## src/rtl/uart_tx_arbiter.sv

```systemverilog
// Round-robin arbiter and sequencer for sharing one UART transmitter among four requesters.
// A requester can hold the transmitter for a multi-byte burst, up to MAX_BURST bytes.
// The optional WAIT timeout is built only when ARB_TIMEOUT_EN is defined.
module uart_tx_arbiter #(
  parameter int unsigned DBIT        = 8,
  parameter int unsigned MAX_BURST   = 16,
  parameter int unsigned TIMEOUT_CYC = 200000
) (
  input  logic                clk,
  input  logic                reset,
  input  logic [3:0]          req,
  input  logic [4*DBIT-1:0]   req_data,
  input  logic [3:0]          req_last,
  output logic [3:0]          gnt_ack,
  output logic                tx_start,
  output logic [DBIT-1:0]     tx_data,
  input  logic                tx_done_tick,
  output logic                busy,
  output logic [1:0]          cur_grant,
  output logic                timeout_err
);

  typedef enum logic [1:0] {StIdle, StStart, StWait} state_e;

  localparam int unsigned BurstW = 8;
  localparam int unsigned TmoW   = (TIMEOUT_CYC > 2) ? $clog2(TIMEOUT_CYC) : 1;

  state_e              state_q, state_d;
  logic [1:0]          grant_q, grant_d;
  logic [DBIT-1:0]     data_q, data_d;
  logic [1:0]          rr_ptr_q, rr_ptr_d;
  logic                lock_q, lock_d;
  logic [BurstW-1:0]   burst_cnt_q, burst_cnt_d;
  logic                tmo_err_q, tmo_err_d;
  logic                tmo_expired;

  logic [DBIT-1:0]     lanes [4];
  logic                pick_valid;
  logic [1:0]          pick_idx;
  logic [1:0]          cand;
  logic                cont_burst;

  // Unpack the requester byte lanes.
  always_comb begin
    for (int i = 0; i < 4; i++) begin
      lanes[i] = req_data[DBIT*i +: DBIT];
    end
  end

  // Round-robin pick: scan downwards so the lowest offset from rr_ptr is the one kept.
  always_comb begin
    pick_valid = 1'b0;
    pick_idx   = rr_ptr_q;
    cand       = '0;
    for (int i = 3; i >= 0; i--) begin
      cand = rr_ptr_q + 2'(i);
      if (req[cand]) begin
        pick_valid = 1'b1;
        pick_idx   = cand;
      end
    end
  end

  assign cont_burst = lock_q && req[grant_q] && (burst_cnt_q < BurstW'(MAX_BURST));

`ifdef ARB_TIMEOUT_EN
  logic [TmoW-1:0] tmo_cnt_q, tmo_cnt_d;

  assign tmo_expired = (state_q == StWait) && (tmo_cnt_q == TmoW'(TIMEOUT_CYC - 1));

  // Timeout counter: cleared on the way into WAIT, counts every WAIT cycle.
  always_comb begin
    tmo_cnt_d = tmo_cnt_q;
    if (state_q == StStart) begin
      tmo_cnt_d = '0;
    end else if (state_q == StWait) begin
      tmo_cnt_d = tmo_cnt_q + 1'b1;
    end
  end

  // Timeout counter register.
  always_ff @(posedge clk or posedge reset) begin
    if (reset) begin
      tmo_cnt_q <= '0;
    end else begin
      tmo_cnt_q <= tmo_cnt_d;
    end
  end
`else
  // No timeout in this build; WAIT lasts until tx_done_tick.
  logic [TmoW-1:0] unused_tmo_limit;
  assign unused_tmo_limit = TmoW'(TIMEOUT_CYC - 1);
  assign tmo_expired      = 1'b0;
`endif

  // Next-state logic for the IDLE/START/WAIT sequencer.
  always_comb begin
    state_d     = state_q;
    grant_d     = grant_q;
    data_d      = data_q;
    rr_ptr_d    = rr_ptr_q;
    lock_d      = lock_q;
    burst_cnt_d = burst_cnt_q;
    tmo_err_d   = 1'b0;
    unique case (state_q)
      StIdle: begin
        if (pick_valid) begin
          grant_d     = pick_idx;
          data_d      = lanes[pick_idx];
          burst_cnt_d = BurstW'(1);
          lock_d      = ~req_last[pick_idx];
          state_d     = StStart;
        end
      end
      StStart: begin
        state_d = StWait;
      end
      StWait: begin
        // A done tick in the expiry cycle takes priority over the timeout.
        if (tx_done_tick) begin
          if (cont_burst) begin
            data_d      = lanes[grant_q];
            burst_cnt_d = burst_cnt_q + 1'b1;
            lock_d      = ~req_last[grant_q];
            state_d     = StStart;
          end else begin
            lock_d   = 1'b0;
            rr_ptr_d = grant_q + 2'd1;
            state_d  = StIdle;
          end
        end else if (tmo_expired) begin
          tmo_err_d = 1'b1;
          lock_d    = 1'b0;
          rr_ptr_d  = grant_q + 2'd1;
          state_d   = StIdle;
        end
      end
      default: begin
        state_d = StIdle;
      end
    endcase
  end

  // State and datapath registers.
  always_ff @(posedge clk or posedge reset) begin
    if (reset) begin
      state_q     <= StIdle;
      grant_q     <= '0;
      data_q      <= '0;
      rr_ptr_q    <= '0;
      lock_q      <= 1'b0;
      burst_cnt_q <= '0;
      tmo_err_q   <= 1'b0;
    end else begin
      state_q     <= state_d;
      grant_q     <= grant_d;
      data_q      <= data_d;
      rr_ptr_q    <= rr_ptr_d;
      lock_q      <= lock_d;
      burst_cnt_q <= burst_cnt_d;
      tmo_err_q   <= tmo_err_d;
    end
  end

  // Outputs decoded from registered state only.
  assign tx_start    = (state_q == StStart);
  assign gnt_ack     = tx_start ? (4'b0001 << grant_q) : 4'b0000;
  assign busy        = (state_q != StIdle);
  assign tx_data     = data_q;
  assign cur_grant   = grant_q;
  assign timeout_err = tmo_err_q;

endmodule

```

## config.mk

```make
export PLATFORM = ihp-sg13g2
export DESIGN_NAME = uart_tx_arbiter
export DESIGN_NICKNAME = d
export VERILOG_FILES = /design/src/rtl/uart_tx_arbiter.sv
export SDC_FILE = /design/constraint.sdc
export NUM_CORES = 1
export LEC_CHECK = 0
export BUFFER_PORTS_ARGS = -buffer_cell sg13g2_buf_2
export CAP_MARGIN = 20
export CORE_ASPECT_RATIO = 1.1
export CORE_MARGIN = 20
export CORE_UTILIZATION = 47
export CTS_CLUSTER_DIAMETER = 120
export CTS_CLUSTER_SIZE = 7
export DETAILED_ROUTE_END_ITERATION = 10
export GPL_TIMING_DRIVEN = 1
export HOLD_SLACK_MARGIN = 0.12
export PLACE_DENSITY = 0.75
export REMOVE_ABC_BUFFERS = 1
export SLEW_MARGIN = 20
export SYNTH_ARGS = -nofsm -noshare
export SYNTH_HDL_FRONTEND = slang
export SYNTH_SLANG_ARGS = --single-unit
```

## constraint.sdc

```tcl
create_clock -name clk -period 2.3 [get_ports clk]
set_input_delay 0 -clock clk [delete_from_list [all_inputs] [get_ports clk]]
set_output_delay 0 -clock clk [all_outputs]
set_load 0.02 [all_outputs]
```

; Word-level counts from Yosys, hierarchy flattened
; Cells that the tools add are included.
[totals]
reg_bits = 23
in_bits = 43
out_inout_bits = 17
word_cells = 88
[op_classes]
add_sub_neg = 5
magnitude_cmp = 9
n_eq_ne = 5
shift = 1
muxes = 47
n_bitwise = 5
reduce_logical = 10
[op_table]
columns = cell, count
row1 = 8-bit two-way mux, 10
row2 = 8-bit binary-select mux with 2-bit select, 2
row3 = 8-bit case mux with 2 select lines, 2
row4 = "2-bit by 3-bit less-than comparator with 1-bit output, second input constant", 6
row5 = 2-bit two-way mux, 8
row6 = 1-bit two-way mux, 15
row7 = 1-bit binary-select mux with 2-bit select, 7
row8 = "8-bit by 1-bit adder with 8-bit output, second input constant", 1
row9 = "8-bit by 5-bit less-than comparator with 1-bit output, second input constant", 1
row10 = "3-bit >= comparator, second input constant", 2
row11 = "2-bit != test, second input constant", 3
row12 = 2-bit NOT with 3-bit output, 2
row13 = 2-bit case mux with 3 select lines, 1
row14 = 3-bit AND reduction, 2
row15 = "2-bit by 1-bit adder with 2-bit output, second input constant", 2
row16 = "2-bit adder, second input constant", 2
row17 = 4-bit two-way mux, 1
row18 = 2-bit AND reduction, 2
row19 = 4-bit AND reduction, 1
row20 = 2-bit nonzero test, 2
row21 = "1-bit by 2-bit << shifter with 4-bit output, first input constant", 1
row22 = 1-bit NOT, 3
row23 = "2-bit by 1-bit == test with 1-bit output, second input constant", 1
row24 = "2-bit == test, second input constant", 1
row25 = 3 further kinds, 4

; Logic depth before layout (Yosys ltp)
; Gate-level depths: netlist of run 1.
[logic_depth]
word_depth = 13
ltp_mapped = 8

; Worst setup path after synthesis of run 1
; No wires, ideal clock.
[synth_timing]
kind = reg2reg
start = reg grant_q[1], in the netlist cur_grant[1]
end = reg burst_cnt_q[1]
setup_time_ns = 0.123
arrival_time_ns = 1.236
t_required_ns = 2.177
slack_ns = 0.941
stages_incl_launch_ff = 9
n_path_buf = 2
synth_period_minus_slack_ns = 1.359
cell_sequence = dfrbpq_1 buf_16 mux4_1 nand4_1 o21ai_1 buf_4 nand2_2 xor2_1 nor2_1
[synth_via]
elab_chain_len = 6
[synth_rtl]
columns = item, line_no
row1 = start: declaration, 29  ; logic [1:0] grant_q, grant_d;
row2 = start signal: assignment, 156  ; grant_q <= grant_d;
row3 = 1-bit binary-select mux with 2-bit select, 64  ; assign cont_burst = lock_q && req[grant_q] && (burst_cnt_q < BurstW'(MAX_BURST));
row4 = 1-bit two-way mux (implied by the code), 64
row5 = 1-bit logical AND (2 in series), 64
row6 = 2-bit != test (no line), --
row7 = 4-bit AND reduction (no line), --
row8 = end signal: assignment, 160  ; burst_cnt_q <= burst_cnt_d;
row9 = end: declaration, 33  ; logic [BurstW-1:0] burst_cnt_q, burst_cnt_d;
; No other way between the ends. The select of a mux whose other input is x is not followed.
; A chain may end at the register's enable or synchronous reset.

; Final worst setup path of run 1
[layout_timing]
start = reg rr_ptr_q[0]
end = reg lock_q
[layout_via]
elab_chain_len = 12
elab_cells_between_ends = 26
[layout_rtl]
columns = item, line_no
row1 = start: declaration, 31  ; logic [1:0] rr_ptr_q, rr_ptr_d;
row2 = start signal: assignment, 158  ; rr_ptr_q <= rr_ptr_d;
row3 = 2-bit adder, 56  ; cand = rr_ptr_q + 2'(i);
row4 = 1-bit binary-select mux with 2-bit select, 57  ; if (req[cand]) begin
row5 = 1-bit two-way mux (implied by the code), 57
row6 = 2-bit two-way mux (4 in series), 57
row7 = 1-bit binary-select mux with 2-bit select, 111  ; lock_d = ~req_last[pick_idx];
row8 = 1-bit two-way mux (implied by the code), 111
row9 = 1-bit NOT, 111
row10 = 1-bit two-way mux, 107  ; if (pick_valid) begin
row11 = 1-bit case mux with 2 select lines, 105  ; unique case (state_q)
row12 = end signal: assignment, 159  ; lock_q <= lock_d;
row13 = end: declaration, 32  ; logic lock_q, lock_d;
; Several ways; a longest one is shown, not always the timed one. The select of a mux whose other input is x is not followed.

==> key figures, run 1 <==
Power
  – Pwr dens: around 550 nW/um2
  – Maximum VDD drop: 2.62 mV
  – LEAKAGE: around 170 nW
  – Total power: just under 2 mW

Synth
  – Ys flop type: dfrbpq_1
  – Sequential area share after synthesis: 0.383
  – Cells after Synth: between 150 and 200
  – Mean post-synth cell area: approximately 18 um2
  – Yosys warning total: 1
  – Syn Std Cell Area: 2940 um2
  – Most frequent cells after synthesis: dfrbpq_1, nor2_1, mux2_1, a21oi_1
  – Synth cell types: 29
  – Area leader, netlist: dfrbpq_1
  – Most instantiated library cell after synthesis: dfrbpq_1
  – Post-synthesis register bit count: 23
  – Yosys top cell area share: 0.383
  – Area contributors post-synth: dfrbpq_1, mux4_1, mux2_1, nor2_1, a221oi_1

GRT
  – Initial antenna violation count: 0
  – First-pass GRT wire length: roughly 10000 um
  – Remaining global-route overflow: 0
  – Largest net degree at the start of global routing: 9
  – Total track usage: 0.0630
  – Vias in the first global route: 1469

STA
  – Final setup fails: 0
  – Final Critical Period: roughly 1800 ps
  – Sum Neg Setup Slack: 0 ps
  – Final Max Slew Viols: 0
  – Slew HR: 0.844
  – Clock Skews: ~5.9 ps
  – Final period utilization: 0.789
  – Max-fanout violation count: 0
  – RSZ-0062 raised after global routing: no
  – Fin. Hold Viols: 0
  – Pin slew with the least headroom to its limit: slightly below 400 ps
  – Min Hold Slack: ~140 ps
  – Fmax: 551 MHz

Detailed routing
  – Initial DRC count: 47
  – Final ANT Viol Nets: 0
  – DR pass1 iterations: 4
  – DRC: 0
  – Routed Wire Length: 6480 um
  – Wire per inst: between 20 and 30 um
  – Vias: around 1400
  – Via/cell ratio: 6.02

Critical path
  – Crit start category: register
  – Crit end category: register
  – Launching point of the worst reg2reg path: rr_ptr_q[0]$_DFFE_PP0P_
  – FF-to-FF End: lock_q$_DFFE_PP0P_
  – CP arrival: roughly 1900 ps
  – R2R cell count: 7
  – Worst Path Required: ~2400 ps
  – R2r setup slk: roughly 490 ps
  – Setup CP Type: reg2reg
  – Crit-path max FO: 8

Floorplanning
  – Chip width: 115 um
  – Num rows: 21
  – I/O pin cnt: 60
  – Tap cells: 0
  – Die Y: ~120 um
  – Die ar.: 14200 um2
  – Core region area: just under 6000 um2
  – Initial core utilization: 0.495

Hold path
  – Worst hold path stage count: 4
  – Hold Crit Class: in2reg
  – Hold endpoint: tx_data[2]$_DFFE_PP0P_
  – Hold Startpoint: req_data[10]

Clock tree
  – CTS tree: built
  – Post-CTS Setup Inserts: 0
  – Root Buffer: buf_4
  – Maximum root-to-sink buffer count: 2
  – Max H-tree Level: 2
  – Hold-fix buffers at CTS: 4
  – Clock Sinks: 23
  – Post_cts resized: 0
  – Clock transition at the registers of the reported paths: about 50 ps
  – Cts bufs inserted: 5
  – Clock Latency Late Sink: 190 ps

Finish
  – Non-filler instance count after layout: roughly 230
  – Synthesis-to-layout area growth: 20.8%
  – Finished Cell Area: ~3600 um2
  – Final #Nets: roughly 280
  – Share of layout cells above drive strength 1: 0.275
  – ANT cells: 0

Placed design
  – RePlAce Congestion: 0.570
  – Area after DPL: approximately 3400 um2
  – IO Port Bufs: 58
  – Dpl cells: 223
  – Dpl hpwl: between 5000 and 6000 um

Flow run
  – Max-Cap Viols: 0

Outcome
  – Outcome: finished clean
[layout by cell type (no fill, tap or decap), drive strengths merged, types with 2 or more instances in the layout]
master and n:
mux4 11, a221oi 9, or2 2, nand2 8
nor3 3, nor2 22, xor2 2, nor2b 3
a21oi 12, buf 75, o21ai 8, inv 6
nand2b 7, and2 11, mux2 17, xnor2 2
dfrbpq 23, dlygate4sd3 4, nand4 2
[stage by stage]
| step | setup WS, ps | utilization |
|---|---|---|
| after floorplan | 318 | - |
| after global placement | 805 | 0.574 |
| after detailed placement | 761 | 0.574 |
| after CTS | 494 | 0.598 |
| after global routing | 356 | 0.598 |
| final | 486 | 0.598 |
[metal layers]
layer	global-route usage	share of wire	routed length, um	up-vias
Metal5	0	0	0	-
Metal2	0.175	0.59	3820	619
Metal3	0.0887	0.39	2550	23
Metal1	-	-	-	761
Metal4	0	0.018	115	0
[logic make-up (layout without fill, tap and decap cells)]
logic type             count (synthesis)  count (layout)  synth area share
AO/OA/AOI/OAI                         29              29             0.106
XOR/XNOR                               4               4            0.0197
buffers and inverters                 15              85            0.0586
flip-flops                            23              23             0.383
multiplexers                          28              28             0.247
other                                  1               1           0.00247
AND/OR/NAND/NOR                       63              63             0.183
[power by group]
group | total [mW] | internal (mW) | switching [mW]
Clock | 0.166 | 0.0814 | 0.0840
Sequential | 0.813 | 0.750 | 0.0626
Combinational | 0.966 | 0.487 | 0.478
[worst max-delay path: stages, from the launching register on]
cell,delay (ps)
dfrbpq_1,200
nor2b_1,60
nand2b_1,100
a221oi_1,300
buf_1,300
mux4_1,280
dlygate4sd3_1,380
o21ai_1,70
[worst max path at each step]
| stage | slack (ps) | cells past startpoint | from | to |
|---|---|---|---|---|
| 6_report | 490 | 7 | rr_ptr_q[0]$_DFFE_PP0P_ | lock_q$_DFFE_PP0P_ |
| 3_5_place_dp | 760 | 6 | cur_grant[1]$_DFFE_PP0P_ | burst_cnt_q[3]$_DFFE_PP0P_ |
| 5_1_grt | 360 | 7 | rr_ptr_q[0]$_DFFE_PP0P_ | lock_q$_DFFE_PP0P_ |
| 4_1_cts | 490 | 7 | rr_ptr_q[0]$_DFFE_PP0P_ | lock_q$_DFFE_PP0P_ |
| 3_3_place_gp | 800 | 6 | cur_grant[1]$_DFFE_PP0P_ | burst_cnt_q[3]$_DFFE_PP0P_ |
| 2_1_floorplan | 320 | 6 | cur_grant[0]$_DFFE_PP0P_ | burst_cnt_q[3]$_DFFE_PP0P_ |
[flip-flops by register name (all words and copies together), names as in the netlist]
register / cells
lock_q: 1
state_q: 2
cur_grant: 2
rr_ptr_q: 2
tx_data: 8
burst_cnt_q: 8
[cell type report]
class / count / area [um2]
clock buffer: 5 / 72.6
clock inverter: 1 / 5.44
fill: 333 / 2390
inverter: 5 / 27.2
multi-input combinational: 124 / 1640
sequential: 23 / 1130
tie: 1 / 7.26
timing repair buffer: 74 / 679
No activity file was read; power rests on OpenSTA's default activity.
==> run 2, diff against run 1 <==
==> constraint.sdc (replaced) <==
create_clock -name clk -period 1.8 [get_ports clk]
set_input_delay 0 -clock clk [delete_from_list [all_inputs] [get_ports clk]]
set_output_delay 0 -clock clk [all_outputs]
set_load 0.02 [all_outputs]
==> run 2 against run 1 <==
Compared with the run above: total power increased by 30%; sequential share of layout area is 0.42 points lower; critical path depth unchanged; critical path type unchanged; clock skew is essentially flat; clock power increased by 29%; cell count increased by 0.86%; utilization is 0.79 points higher.
==> key figures, run 2 (synthesis gave the netlist of run 1 again) <==
Critical path
  – Crit start category: register
  – Crit-path max FO: 8
  – CP top delay family: buffers and inverters
  – Crit-path slowest cell: dlygate4sd3_1
  – Setup CP Type: reg2reg
  – Worst Path Required: around 1900 ps
  – Crit end category: register
  – WP depth: 7
  – CP arrival: around 1600 ps
  – CP Buf/Inv Count: 2
  – Critical path cell sequence: nor2b_1 > nand2b_1 > a221oi_1 > buf_8 > mux4_1 > dlygate4sd3_1 > o21ai_1
  – Slowest stage delay, CP: about 380 ps
  – R2R cell count: 7

STA
  – Final period utilization: 0.840
  – Min Hold Slack: ~140 ps
  – Final Max Slew Viols: 0
  – Slew HR: 0.851
  – Pin slew with the least headroom to its limit: between 300 and 400 ps
  – Fin. Hold Viols: 0
  – RSZ-0062 raised after global routing: no
  – Final setup fails: 0
  – Clock Skews: between 6 and 7 ps
  – Final Critical Period: roughly 1500 ps
  – Fmax: about 660 MHz
  – Max-fanout violation count: 0

Clock tree
  – CTS tree: built
  – Clock Latency Late Sink: 190 ps
  – Max H-tree Level: 2
  – Clock Sinks: 23
  – Root Buffer: buf_4
  – Maximum root-to-sink buffer count: 2
  – Cts bufs inserted: 5
  – Clock transition at the registers of the reported paths: around 50 ps

Finish
  – Share of layout cells above drive strength 1: 0.281
  – Final #Nets: 279
  – Highest-count cells in the layout ignoring fill and taps: buf_2, dfrbpq_1, nor2_1, mux2_1
  – Most common cell after layout, fill and taps aside: buf_2
  – ANT cells: 0
  – FILL cells: 321
  – Non-filler instance count after layout: 235
  – Synthesis-to-layout area growth: 22.4%
  – Multi-input logic area: 1640 um2
  – Finished Cell Area: around 3600 um2
  – Register area: roughly 1100 um2

Floorplanning
  – I/O pin cnt: 60
  – Num rows: 21
  – Chip width: between 100 and 150 um
  – Initial core utilization: 0.495
  – Die ar.: 14200 um2
  – Core region area: between 5000 and 6000 um2
  – Die Y: about 120 um
  – Tap cells: 0

Detailed routing
  – Vias: between 1000 and 1500
  – Via/cell ratio: 5.92
  – Wire per inst: around 26 um
  – Final ANT Viol Nets: 0
  – DR pass1 iterations: 5
  – Initial DRC count: 41
  – Routed Wire Length: roughly 6200 um
  – DRC: 0

Placed design
  – Dpl cells: around 220
  – Area after DPL: roughly 3500 um2
  – RePlAce Congestion: approximately 0.56
  – IO Port Bufs: 58
  – Dpl hpwl: about 5100 um

Power
  – Net Sw Frac: 0.318
  – Power Internal: 1.72 mW
  – Net Sw Power: roughly 0.80 mW
  – Maximum VDD drop: slightly above 4 mV
  – LEAKAGE: ~170 nW
  – Pwr dens: around 700 nW/um2
  – Clock power share: 0.085
  – Comb pwr share: 0.502
  – Seq pwr share: 0.413

Hold path
  – Hold Crit Class: in2reg
  – Worst hold path stage count: 4

GRT
  – Initial antenna violation count: 0
  – Largest net degree at the start of global routing: 9
  – Remaining global-route overflow: 0
  – Vias in the first global route: around 1500
  – First-pass GRT wire length: roughly 9700 um
  – Total track usage: 0.0603

Outcome
  – Outcome: finished clean

Flow run
  – Max-Cap Viols: 0
run 2: worst register-to-register path, delay by kind of cell, from the launching register on:
family / cells / stage delay, ps
buffers and inverters: 2 / 530
AOI/OAI and AO/OA: 2 / 290
muxes: 1 / 220
DFF: 1 / 210
and+or+nand+nor: 2 / 130
run 2: metrics by stage:
step | power (mW) | setup slack, ps | util | TNS (ps)
floorplan | 1.93 | -182 | - | -1660
global placement | 2.28 | 320 | 0.581 | 0
detailed placement | 2.31 | 301 | 0.581 | 0
CTS | 2.54 | 46.3 | 0.605 | 0
global route | 2.66 | 199 | 0.606 | 0
finish | 2.52 | 288 | 0.606 | 0
run 2: final timing paths:
check	endpoint	from	slack, ps
min reg2reg	burst_cnt_q[6]$_DFFE_PP0P_	burst_cnt_q[6]$_DFFE_PP0P_	280
max in group asynchronous	tx_data[2]$_DFFE_PP0P_	reset	860
min	tx_data[3]$_DFFE_PP0P_	req_data[11]	140
min in group asynchronous	tx_data[0]$_DFFE_PP0P_	reset	420
max	lock_q$_DFFE_PP0P_	rr_ptr_q[0]$_DFFE_PP0P_	290
max reg2reg	lock_q$_DFFE_PP0P_	rr_ptr_q[0]$_DFFE_PP0P_	290
run 2: metal layers:
layer	wire length, um	track usage	up-vias	part of all wire
Metal5	26	0	-	0.0042
Metal4	58	0	2	0.0094
Metal3	2520	0.0902	15	0.41
Metal2	3570	0.160	610	0.58
Metal1	-	-	765	-
run 2: layout make-up:
cell class,count,share of cell area
tie cells,1,0.00202
inverters,5,0.00756
multi-input cells,124,0.454
flip-flops and latches,23,0.313
clock inverters,1,0.00151
repair buffers,76,0.202
clock buffers,5,0.0202
run 2: power by group through the flow:
stage,combinational (mW),clock [mW],sequential (mW)
floorplan,0.784,0,1.15
CTS,1.28,0.217,1.04
finish,1.26,0.214,1.04
global route,1.37,0.236,1.05
global placement,1.23,0,1.05
detailed placement,1.26,0,1.05
run 2: timing repair:
action                                 CTS  global route
endpoints found under the hold margin    4             0
setup buffers                            0             1
hold buffers                             4             0
setup endpoints to repair                0             1
gates resized for setup                  0             0
